==> config.mk <==
export PLATFORM = asap7
export DESIGN_NAME = vec_issue_queue
export DESIGN_NICKNAME = d
export VERILOG_FILES = /design/src/rtl/vec_issue_queue.sv
export SDC_FILE = /design/constraint.sdc
export NUM_CORES = 1
export LEC_CHECK = 0
export ABC_AREA = 1
export BUFFER_PORTS_ARGS = -buffer_cell BUFx2_ASAP7_75t_R
export CORE_UTILIZATION = 45
export CORNER = BC
export CTS_CLUSTER_DIAMETER = 25
export DETAILED_ROUTE_END_ITERATION = 8
export HOLD_SLACK_MARGIN = 3.0
export SLEW_MARGIN = 25
export SYNTH_ARGS = -nofsm -noshare
export SYNTH_HDL_FRONTEND = slang
export SYNTH_SLANG_ARGS = --single-unit
==> constraint.sdc <==
# times in ps, capacitances in fF
create_clock -name clk -period 400 [get_ports clk]
set_input_delay 40 -clock clk [delete_from_list [all_inputs] [get_ports clk]]
set_output_delay 40 -clock clk [all_outputs]
set_load 0.5 [all_outputs]
==> src/rtl/vec_issue_queue.sv <==
// vec_issue_queue: small FIFO between the scalar core's vector-instruction
// outputs and the vector coprocessor. Entries hold {instruction, scalar
// operand}; non-vector opcodes are rejected at enqueue and flagged on `drop`.
//
// Handshake: a transfer happens on a clock edge where valid and ready are
// both high. Once out_valid is asserted it holds, together with its data,
// until out_ready accepts it. in_ready, count and busy come from the
// registered pointers only, so nothing combinational runs from in_valid or
// out_ready to them.
module vec_issue_queue #(
    parameter int DEPTH      = 4,
    parameter int WORD_WIDTH = 32
) (
    input  logic                       clk,
    input  logic                       rst,
    input  logic                       in_valid,
    input  logic [WORD_WIDTH-1:0]      in_instr,
    input  logic [WORD_WIDTH-1:0]      in_xdata,
    output logic                       in_ready,
    output logic                       out_valid,
    output logic [WORD_WIDTH-1:0]      out_instr,
    output logic [WORD_WIDTH-1:0]      out_xdata,
    input  logic                       out_ready,
    input  logic                       flush,
    output logic                       drop,
    output logic [$clog2(DEPTH):0]     count,
    output logic                       busy
);

    localparam int IW = $clog2(DEPTH);
    localparam int PW = IW + 1;
    localparam int EW = 2 * WORD_WIDTH;

    localparam logic [6:0] OPC_OP_V  = 7'b1010111;
    localparam logic [6:0] OPC_VLOAD = 7'b0000111;
    localparam logic [6:0] OPC_VSTOR = 7'b0100111;

    logic [EW-1:0] mem_q [DEPTH];
    logic [PW-1:0] wr_ptr_q, wr_ptr_d;
    logic [PW-1:0] rd_ptr_q, rd_ptr_d;
    logic          drop_q, drop_d;

    logic          empty;
    logic          full;
    logic          opc_ok;
    logic          push;
    logic          pop;
    logic [EW-1:0] head;

    // Occupancy flags: the extra pointer MSB tells full from empty when the
    // index bits coincide.
    always_comb begin
        empty = (wr_ptr_q == rd_ptr_q);
        full  = (wr_ptr_q[IW-1:0] == rd_ptr_q[IW-1:0]) &&
                (wr_ptr_q[PW-1] != rd_ptr_q[PW-1]);
    end

    // Opcode filter and transfer qualification.
    always_comb begin
        opc_ok = (in_instr[6:0] == OPC_OP_V) ||
                 (in_instr[6:0] == OPC_VLOAD) ||
                 (in_instr[6:0] == OPC_VSTOR);
        push   = in_valid && !full && opc_ok;
        pop    = !empty && out_ready;
    end

    // Next-state for pointers and the drop flag; flush overrides everything.
    always_comb begin
        wr_ptr_d = wr_ptr_q;
        rd_ptr_d = rd_ptr_q;
        drop_d   = in_valid && !full && !opc_ok;
        if (push) begin
            wr_ptr_d = wr_ptr_q + PW'(1);
        end
        if (pop) begin
            rd_ptr_d = rd_ptr_q + PW'(1);
        end
        if (flush) begin
            wr_ptr_d = '0;
            rd_ptr_d = '0;
            drop_d   = 1'b0;
        end
    end

    // Pointer and drop-flag registers with asynchronous reset.
    always_ff @(posedge clk or posedge rst) begin
        if (rst) begin
            wr_ptr_q <= '0;
            rd_ptr_q <= '0;
            drop_q   <= 1'b0;
        end else begin
            wr_ptr_q <= wr_ptr_d;
            rd_ptr_q <= rd_ptr_d;
            drop_q   <= drop_d;
        end
    end

    // Entry storage; contents survive flush and reset, only pointers matter.
    always_ff @(posedge clk) begin
        if (push && !flush) begin
            mem_q[wr_ptr_q[IW-1:0]] <= {in_instr, in_xdata};
        end
    end

    // First-word-fall-through head read, forced to zero while empty.
    always_comb begin
        head      = mem_q[rd_ptr_q[IW-1:0]];
        out_valid = !empty;
        out_instr = empty ? '0 : head[EW-1:WORD_WIDTH];
        out_xdata = empty ? '0 : head[WORD_WIDTH-1:0];
        in_ready  = !full;
        count     = wr_ptr_q - rd_ptr_q;
        busy      = !empty;
        drop      = drop_q;
    end

endmodule

Yosys cells after proc, flatten, opt, wreduce, memory -nomap -nowiden:

Memory sizes are Yosys's and may differ from the RTL's.
Index checks and enable logic that the tools add are counted.

* $add $sub $neg: 3
* equality and inequality tests: 6
* mux-type cells: 9
* reductions and logical operators: 14

Operators with widths (number)
* two-way mux 32 bit: 2
* two-way mux 3 bit: 4
* equality test 7 x 3 -> 1 bit (second input constant): 1
* equality test 7 x 6 -> 1 bit (second input constant): 1
* equality test 7 bit (second input constant): 1
* adder 3 x 1 -> 3 bit (second input constant): 2
* logical AND 1 bit: 6
* zero test 1 bit: 4
* nonzero test 2 bit: 2
* equality test 3 bit: 1
* two-way mux 1 bit: 3
* subtractor 3 bit: 1
* equality test 2 bit: 1
* logical OR 1 bit: 2
* != test 1 bit: 1

* register bits after elaboration: 7
* memory bits (writable): 256
* output and inout port bits: 71
* memories kept: 1

Memory list
* mem_q: depth 4, width 64, rd ports 1, clocked after memory_dff 0, wr ports 1, RTL line 38 `logic [EW-1:0] mem_q [DEPTH];`

Depth between registers and ports, before layout:

Gate-level depths: netlist (run 1).

* depth after elaboration: 8
* mapped depth: 10

Worst setup path after synthesis (run 1):

OpenSTA, ideal clock, no wires.

* path type: flip-flop to output port
* start point: register rd_ptr_q[1]
* end point: output port out_instr[30]
* arrival time: 194.4 ps
* data required time: 360.0 ps
* slack: 165.6 ps
* stages on the path, launching flop included: 8
* path buffers: 2
* cell sequence: DFFASRHQNx1 BUFx2 XNOR2x2 NAND2x1 NOR2x1 INVx2 BUFx2 OA21x2

* longest elaborated chain between the ends: 2
* elaborated cells between the ends (all ways): 3

Ends and longest elaborated chain
* start, declared: RTL line 40 `logic [PW-1:0] rd_ptr_q, rd_ptr_d;`
* start signal, assigned: RTL line 93 `rd_ptr_q <= rd_ptr_d;`
* memory (4 x 64 bit) / equality test 3 bit (equally long branches)
* two-way mux 32 bit (*): RTL line 109 `out_instr = empty ? '0 : head[EW-1:WORD_WIDTH];`
* end, declared: RTL line 21 `output logic [WORD_WIDTH-1:0] out_instr,`

Every way passes the cells marked *; elsewhere a longest branch is shown, timed or not.

Final worst setup path (run 1):

* start point: register wr_ptr_q[0]
* end point: output port out_instr[29]

* longest elaborated chain between the ends: 2

Ends and longest elaborated chain
* start, declared: RTL line 39 `logic [PW-1:0] wr_ptr_q, wr_ptr_d;`
* start signal, assigned: RTL line 92 `wr_ptr_q <= wr_ptr_d;`
* equality test 3 bit: RTL line 53 `empty = (wr_ptr_q == rd_ptr_q);`
* two-way mux 32 bit: RTL line 109

Every way passes these cells.

==> impl_metrics.env, run 1 <==
export IMPL_core_area_um2=483
export IMPL_synth_top_area_frac=0.339
export IMPL_grt_setup_unrepaired="no"
export IMPL_dp_slack_ps=93.2
export IMPL_ioPinCount=140
export IMPL_path_class="flop to output pin"
export IMPL_place_area_um2=229
export IMPL_netlist_area_um2=220
export IMPL_ys_seq_area_frac=0.351
export IMPL_m2Wirelength_mm=1.96
export IMPL_worstMarginPinSlew_ps=173
export IMPL_clk_pin_slew_ps=15
export IMPL_cts_htree_levels=1
export IMPL_crit_family="buffers and inverters"
export IMPL_syn_avg_cell_area_um2=0.124
export IMPL_grt_overflow=0
export IMPL_nNetsFinal=1987
export IMPL_slew_violations=0
export IMPL_slowest_delay_ps=69
export IMPL_antenna_cells=0
export IMPL_ant_nets=0
export IMPL_status="completed"
export IMPL_area_growth_syn_to_layout_pct=9.66
export IMPL_initial_core_util=0.456
export IMPL_cts_tree="done"
export IMPL_crit_chain="XNOR2x2 -> NAND2x1 -> NOR2x1 -> INVx2 -> BUFx6f -> OA21x2 -> BUFx2"
export IMPL_grt_pass1_wl_mm=7.34
export IMPL_clk_latency_ps=65
export IMPL_leakage_nw=164
export IMPL_die_area_um2=582
export IMPL_clock_root_buffer="BUFx8"
export IMPL_m3WireLength_mm=2.27
export IMPL_hold_end="mem_q[2][57]"
export IMPL_cts_sinks=263
export IMPL_drt_first_pass_iters=3
export IMPL_rows=81
export IMPL_fmax_mhz=2690
export IMPL_numCtsBuffers=16
export IMPL_async_reset_ff_frac=0.0266
export IMPL_wl_per_cell_um=2.23
export IMPL_wl_mm=4.66
export IMPL_grtUsageTotal=0.0965
export IMPL_cts_path_max_buffers=3
export IMPL_synth_top_cell_by_area="DFFHQNx1"
export IMPL_ys_dominant_reg_cell="DFFHQNx1"
export IMPL_cp_max_fo=29
export IMPL_hp_class="input port to flop"
export IMPL_setup_viol=0
export IMPL_drt_iter0_markers=185
export IMPL_synth_distinct_cells=27
export IMPL_ys_ff_latch=263
export IMPL_r2r_start="wr_ptr_q[0]"
export IMPL_worstRegToRegCells=7
export IMPL_layout_setup_ws_ps=28.1
export IMPL_fin_area_um2=241
export IMPL_routed_via_density=7.14
export IMPL_cts_resized=0
export IMPL_min_from="in_instr[25]"
export IMPL_grt_pass1_vias=13851
export IMPL_wl_m4_um=300
export IMPL_slowest_stage="DFFASRHQNx1"
export IMPL_grt_max_degree=108
export IMPL_yosys_warnings=1
export IMPL_die_h_um=24.1
export IMPL_reg2reg_to="mem_q[3][61]"
export IMPL_critPathLaunchType="flop"
export IMPL_power_density_nw_per_um2=11300
export IMPL_timing_final_crit_share=0.930
export IMPL_whs_path_depth=4
export IMPL_die_x_um=24.1
export IMPL_drcViolationCount=0
export IMPL_arrival_ps=332
export IMPL_yosys_top_cells_area="DFFHQNx1 (34%), OA21x2 (14%), NAND3x1 (13%), OAI21x1 (13%), NAND2x1 (10%)"
export IMPL_fillers=2609
export IMPL_globalplace_congestion=0.539
export IMPL_r2r_slack_ps=99
export IMPL_end_kind="output pin"
export IMPL_finClkSkew_ps=6.16
export IMPL_ir_worst_vdd_uv=8000
export IMPL_hpwlAfterDp_mm=2.95
export IMPL_drive_gt1_frac=0.322
export IMPL_synth_cells=1772
export IMPL_max_slew_margin_rel=0.460
export IMPL_via_count=14912
export IMPL_power_total_mw=2.73
export IMPL_path_buf_inv=3
export IMPL_maxCapViolCount=0
export IMPL_setup_tns_ps=0
export IMPL_final_hold_viol_count=0
export IMPL_fin_crit_ps=372
export IMPL_crit_required_ps=360
export IMPL_io_buffers=139
through the flow:
step                hold WS [ps]  utilization  std cells
floorplan                   32.4            -       1778
global placement            33.2        0.475       1982
detailed placement          33.3        0.475       1982
CTS                         3.21        0.499       2085
global route                3.04        0.500       2089
finish                      5.23        0.500       2089
synth_stat cells (4+ instances only):
cell	number
NAND3x1	178
BUFx6f	11
NAND2x1	264
AOI21x1	6
DFFASRHQNx1	7
BUFx2	104
XNOR2x2	4
AO21x1	15
AND2x2	6
INVx1	320
XOR2x2	4
NOR2x1	8
OA21x2	305
BUFx3	26
DFFHQNx1	256
OAI21x1	243
flip-flops by register name, summed over array words and instances, names as in the netlist:
register / count
mem_q: 256
wr_ptr_q: 3
rd_ptr_q: 3
drop: 1
cell families (layout without fill, tap and decap cells):
| kind of cell | Yosys count | in the layout | share of synthesized area |
|---|---|---|---|
| compound gates | 571 | 571 | 0.281 |
| buf+inv | 463 | 612 | 0.116 |
| flops | 263 | 263 | 0.351 |
| fa+ha+maj | 1 | 1 | 0.000927 |
| xor+xnor | 8 | 8 | 0.00583 |
| simple gates | 465 | 465 | 0.245 |
| other cells | 1 | 7 | 0.000199 |
placed cells by master, fill, tap and decap left out, types with 7 or more instances in the layout:
master and n:
OAI21x1 243, DFFASRHQNx1 7, BUFx16f 14, BUFx2 223, INVx1 315, NAND3x1 178, BUFx3 22, AO21x1 15
NAND2x1 263, DFFHQNx1 256, BUFx6f 23, TIEHIx1 7, OA21x2 305
how the worst max path moves through the flow:
stage,slack (ps),start,cells past startpoint,endpoint
after floorplan,166,rd_ptr_q[1],7,out_instr[30]
final,28,wr_ptr_q[0],7,out_instr[29]
after global routing,12,wr_ptr_q[0],7,out_instr[27]
after global placement,97,in_instr[5],10,mem_q[3][61]
after detailed placement,93,in_instr[5],10,mem_q[3][61]
after CTS,30,rd_ptr_q[1],7,out_instr[1]
worst min-delay path: cells and delay by family:
| family | cells | cell delay [ps] |
|---|---|---|
| buffers and inverters | 3 | 36 |
| AO/OA/AOI/OAI | 1 | 6 |
cell type report:
class | count | area [um2] | share of cell area
inverter | 321 | 14.1 | 0.0586
timing repair buffer | 263 | 21.2 | 0.0877
tie | 7 | 0.306 | 0.00127
multi-input combinational | 1045 | 118 | 0.487
clock buffer | 27 | 6.18 | 0.0256
sequential | 263 | 77.3 | 0.320
tap | 162 | 4.72 | 0.0196
clock inverter | 1 | 0.102 | 0.000423
per-layer routing:
layer | share of wire | GRT usage
M2 | 0.42 | 0.238
M4 | 0.064 | 0.0169
M7 | 0 | 0
M5 | 0.027 | 0.0168
M6 | 0.00043 | 0
M3 | 0.49 | 0.198
power breakdown:
group          switching [mW]  internal, mW  total (mW)
registers              0.0186          1.06        1.08
clock network           0.362         0.422       0.784
logic                   0.499         0.374       0.873
what timing repair did:
action / in CTS / in global routing
hold buffers: 75 / 4
setup buffers: 0 / 0
hold endpoints to repair: 246 / 4
endpoints found under the setup margin: 0 / 0
Note: power is estimated with default switching activity, not from simulation.
==> run 2: changes to the inputs <==
Settings changed: GPL_TIMING_DRIVEN set to 0.
==> run 2 against run 1 <==
Register-to-register slack gained 38 ps. Die area stayed put. Via count increased by 3.8%. Largest cell class unchanged.
==> impl_metrics.env, run 2 (same netlist as run 1, synthesis figures left out) <==
export IMPL_status="completed"
export IMPL_critPathLaunchType="flop"
export IMPL_wl_per_cell_um=2.43
export IMPL_grtUsageTotal=0.109
export IMPL_cp_max_fo=10
export IMPL_die_area_um2=582
export IMPL_cts_path_max_buffers=3
export IMPL_fmax_mhz=2810
export IMPL_whs_ps=4.11
export IMPL_numCtsBuffers=16
export IMPL_die_h_um=24.1
export IMPL_final_common_cell="BUFx2"
export IMPL_area_growth_syn_to_layout_pct=12.4
export IMPL_drive_gt1_frac=0.349
export IMPL_max_slew_margin_rel=0.782
export IMPL_ir_worst_vdd_uv=9030
export IMPL_fillers=2611
export IMPL_power_density_nw_per_um2=11300
export IMPL_cts_htree_levels=1
export IMPL_clk_latency_ps=67
export IMPL_setup_tns_ps=0
export IMPL_nNetsFinal=2083
export IMPL_ioPinCount=140
export IMPL_die_x_um=24.1
export IMPL_antenna_cells=0
export IMPL_wl_mm=5.31
export IMPL_finClkSkew_ps=7.78
export IMPL_fin_crit_ps=355
export IMPL_drt_iter0_markers=182
export IMPL_drt_first_pass_iters=3
export IMPL_via_count=15477
export IMPL_cts_resized=0
export IMPL_clk_pin_slew_ps=17
export IMPL_hp_class="input port to flop"
export IMPL_power_total_mw=2.81
export IMPL_leakage_nw=170
export IMPL_largest_register_ffs=256
export IMPL_ant_nets=0
export IMPL_io_buffers=138
export IMPL_clock_root_buffer="BUFx8"
export IMPL_arrival_ps=315
export IMPL_worstMarginPinSlew_ps=69.7
export IMPL_core_area_um2=483
export IMPL_routed_via_density=7.09
export IMPL_initial_core_util=0.456
export IMPL_hpwlAfterDp_mm=3.85
export IMPL_maxCapViolCount=0
export IMPL_cts_tree="done"
export IMPL_path_class="flop to output pin"
export IMPL_final_util=0.513
export IMPL_globalplace_congestion=0.571
export IMPL_cts_sinks=263
export IMPL_setup_viol=0
export IMPL_crit_required_ps=360
export IMPL_grt_setup_unrepaired="no"
export IMPL_drcViolationCount=0
export IMPL_grt_max_degree=24
export IMPL_timing_final_crit_share=0.889
export IMPL_slew_violations=0
export IMPL_grt_pass1_wl_mm=8.01
export IMPL_grt_pass1_vias=14090
export IMPL_rows=81
export IMPL_final_cell_mix="BUFx2 (323), INVx1 (320), OA21x2 (305), NAND2x1 (264), DFFHQNx1 (256)"
export IMPL_final_hold_viol_count=0
export IMPL_end_kind="output pin"
export IMPL_grt_overflow=0
-- run 2: cell count changes in the layout (fill, tap and decap cells not counted), sizes merged --
cell     change
BUF         +92
CKINVDC      +1
INV          +1
-- run 2: stage by stage --
stage	std cells	cell area [um2]	worst slack [ps]
after global routing	2183	248	34.5
final	2183	248	44.6
after global placement	2078	235	116
after detailed placement	2078	235	115
after CTS	2178	247	41.4
after floorplan	1778	220	166
-- run 2: final timing paths --
check	to	slack, ps	from	depth (start not counted)
setup reg to reg	mem_q[2][13]	137	rd_ptr_q[1]	9
min in group asynchronous	wr_ptr_q[1]	9	rst	4
hold reg to reg	mem_q[1][34]	34	mem_q[1][34]	1
max in group asynchronous	drop	376	rst	4
hold / removal	mem_q[2][61]	4	in_instr[29]	4
setup / recovery	out_instr[3]	45	rd_ptr_q[1]	8
-- run 2: critical path, cell delays in order (launching register included) --
cell and delay, ps:
DFFASRHQNx1 49, BUFx2 25, XNOR2x2 28, NAND2x1 12
NOR2x1 26, INVx2 32, BUFx2 34, OA21x2 23
BUFx2 14
-- run 2: final cells by class --
cell class,count,area [um2],area share
Clock buffer,23,6.09,0.0246
Timing Repair Buffer,217,15.8,0.0639
Multi-Input combinational cell,1045,117,0.474
Inverter,321,14.1,0.0568
Tie cell,7,0.306,0.00124
Tap cell,162,4.72,0.0191
Clock inverter,3,0.467,0.00188
Buffer,142,11.6,0.0467
Sequential cell,263,77.3,0.312
-- run 2: timing repair --
item / in CTS / in global routing
hold buffers: 74 / 5
setup buffers: 0 / 0
endpoints found under the hold margin: 252 / 5
-- run 2: per-layer routing --
| metal | routed length, um | vias up | part of all wire | global-route usage |
|---|---|---|---|---|
| M3 | 2560 | 617 | 0.48 | 0.220 |
| M7 | 0 | - | 0 | 0 |
| M2 | 2300 | 8658 | 0.43 | 0.274 |
| M5 | 114 | 0 | 0.021 | 0.0174 |
| M4 | 341 | 110 | 0.064 | 0.0186 |
| M6 | 0 | 0 | 0 | 0 |
| M1 | - | 6092 | - | - |
-- run 2: report_power, final --
group	leakage [nW]	switching (mW)	internal [mW]	total, mW
clock network	6.21	0.372	0.431	0.804
logic	121	0.537	0.398	0.935
registers	42.3	0.0121	1.06	1.07
total	170	0.922	1.89	2.81
==> run 3: changes to the inputs <==
Settings changed: CORE_MARGIN set to 1.2.
==> run 3 against run 2 <==
Utilization up 0.13 points. Routed wire length up 1.0%. Combinational power about the same. Flip-flop and latch count unchanged. Fmax about the same. Largest cell class unchanged. Highest routed layer unchanged.
==> impl_metrics.env, run 3 (same netlist as run 1, synthesis figures left out) <==
export IMPL_final_cell_mix="BUFx2 (324), INVx1 (320), OA21x2 (305), NAND2x1 (264), DFFHQNx1 (256)"
export IMPL_grtUsageTotal=0.105
export IMPL_hpwlAfterDp_mm=3.88
export IMPL_core_area_um2=482
export IMPL_routed_via_density=7.12
export IMPL_grt_pass1_wl_mm=8.02
export IMPL_end_kind="output pin"
export IMPL_clk_pin_slew_ps=19
export IMPL_die_x_um=24.5
export IMPL_timing_final_crit_share=0.888
export IMPL_grt_overflow=0
export IMPL_grt_use_m3=0.212
export IMPL_antenna_cells=0
export IMPL_grt_max_degree=24
export IMPL_ant_nets=0
export IMPL_cts_path_max_buffers=3
export IMPL_globalplace_congestion=0.562
export IMPL_die_area_um2=601
export IMPL_finClkSkew_ps=7.59
export IMPL_nNetsFinal=2084
export IMPL_critPathLaunchType="flop"
export IMPL_rows=81
export IMPL_leakage_nw=170
export IMPL_final_hold_viol_count=0
export IMPL_power_density_nw_per_um2=11400
export IMPL_clock_root_buffer="BUFx8"
export IMPL_max_slew_margin_rel=0.769
export IMPL_crit_required_ps=360
export IMPL_via_count=15550
export IMPL_maxCapViolCount=0
export IMPL_wl_per_cell_um=2.46
export IMPL_ioPinCount=140
export IMPL_cts_sinks=263
export IMPL_path_class="flop to output pin"
export IMPL_arrival_ps=315
export IMPL_ir_worst_vdd_uv=6500
export IMPL_grt_setup_unrepaired="no"
export IMPL_numCtsBuffers=16
export IMPL_worstMarginPinSlew_ps=73.8
export IMPL_fmax_mhz=2820
export IMPL_grt_use_m2=0.263
export IMPL_die_h_um=24.5
export IMPL_final_common_cell="BUFx2"
export IMPL_cts_hold_buf=78
export IMPL_cts_resized=0
export IMPL_drt_iter0_markers=140
export IMPL_setup_tns_ps=0
export IMPL_final_util=0.514
export IMPL_hp_class="input port to flop"
export IMPL_post_cts_setup_buffer_count=0
export IMPL_slew_violations=0
export IMPL_drt_first_pass_iters=4
export IMPL_largest_register_ffs=256
export IMPL_cts_tree="done"
export IMPL_cp_max_fo=10
export IMPL_clk_latency_ps=67
export IMPL_drive_gt1_frac=0.350
export IMPL_wl_mm=5.37
export IMPL_area_growth_syn_to_layout_pct=12.4
export IMPL_status="completed"
export IMPL_io_buffers=138
export IMPL_setup_viol=0
export IMPL_fin_crit_ps=355
export IMPL_initial_core_util=0.457
export IMPL_drcViolationCount=0
export IMPL_grt_busiest_layer="M2"
export IMPL_cts_htree_levels=1
export IMPL_grt_pass1_vias=14174
export IMPL_use_m4=0.0161
## run 3: changes by cell type in the layout (fill, tap and decap cells not counted)
| cell | change |
|---|---|
| CKINVDCx5p33 | -1 |
| BUFx4f | +3 |
| INVx3 | -2 |
| INVx4 | +1 |
| BUFx2 | +1 |
## run 3: final timing paths
path | from | slack [ps] | to | cells past startpoint
max in group asynchronous | rst | 377 | wr_ptr_q[2] | 4
setup reg to reg | rd_ptr_q[1] | 135 | mem_q[2][53] | 9
hold reg to reg | mem_q[3][32] | 34 | mem_q[3][32] | 1
setup / recovery | rd_ptr_q[1] | 45 | out_xdata[9] | 8
min in group asynchronous | rst | 7 | wr_ptr_q[1] | 4
hold / removal | in_xdata[11] | 4 | mem_q[2][11] | 4
## run 3: layout make-up
| class | count | area, um2 |
|---|---|---|
| Clock buffer | 26 | 6.44 |
| Inverter | 321 | 14.1 |
| Multi-Input combinational cell | 1045 | 117 |
| Tap cell | 162 | 4.72 |
| Tie cell | 7 | 0.306 |
| Fill cell | 2634 | 234 |
| Sequential cell | 263 | 77.3 |
| Timing Repair Buffer | 218 | 15.9 |
| Buffer | 142 | 11.6 |
| Clock inverter | 1 | 0.0875 |
## run 3: metrics by stage
stage / area, um2 / power (mW) / std cells / hold WS, ps / setup slack (ps)
after global routing: 248 / 2.90 / 2185 / 3.00 / 31.8
after floorplan: 220 / 1.80 / 1778 / 32.4 / 166
after detailed placement: 235 / 2.03 / 2078 / 33.3 / 115
final: 248 / 2.82 / 2185 / 4.30 / 44.9
after CTS: 247 / 2.83 / 2183 / 3.01 / 41.4
after global placement: 235 / 2.02 / 2078 / 33.4 / 114
## run 3: layer usage
layer  wire length (um)  part of all wire
M7                    0                 0
M6                    0                 0
M5                  116             0.022
M4                  343             0.064
M3                 2560              0.48
M2                 2340              0.44
## run 3: report_power, final
part	internal (mW)	switching, mW	total, mW
combinational	0.398	0.539	0.937
clock	0.446	0.367	0.813
sequential	1.06	0.0120	1.07
## run 3: worst max-delay path: stages, from the launching register on
cell	delay, ps
DFFASRHQNx1	49
BUFx2	25
XNOR2x2	28
NAND2x1	12
NOR2x1	26
INVx2	33
BUFx2	34
OA21x2	22
BUFx2	13
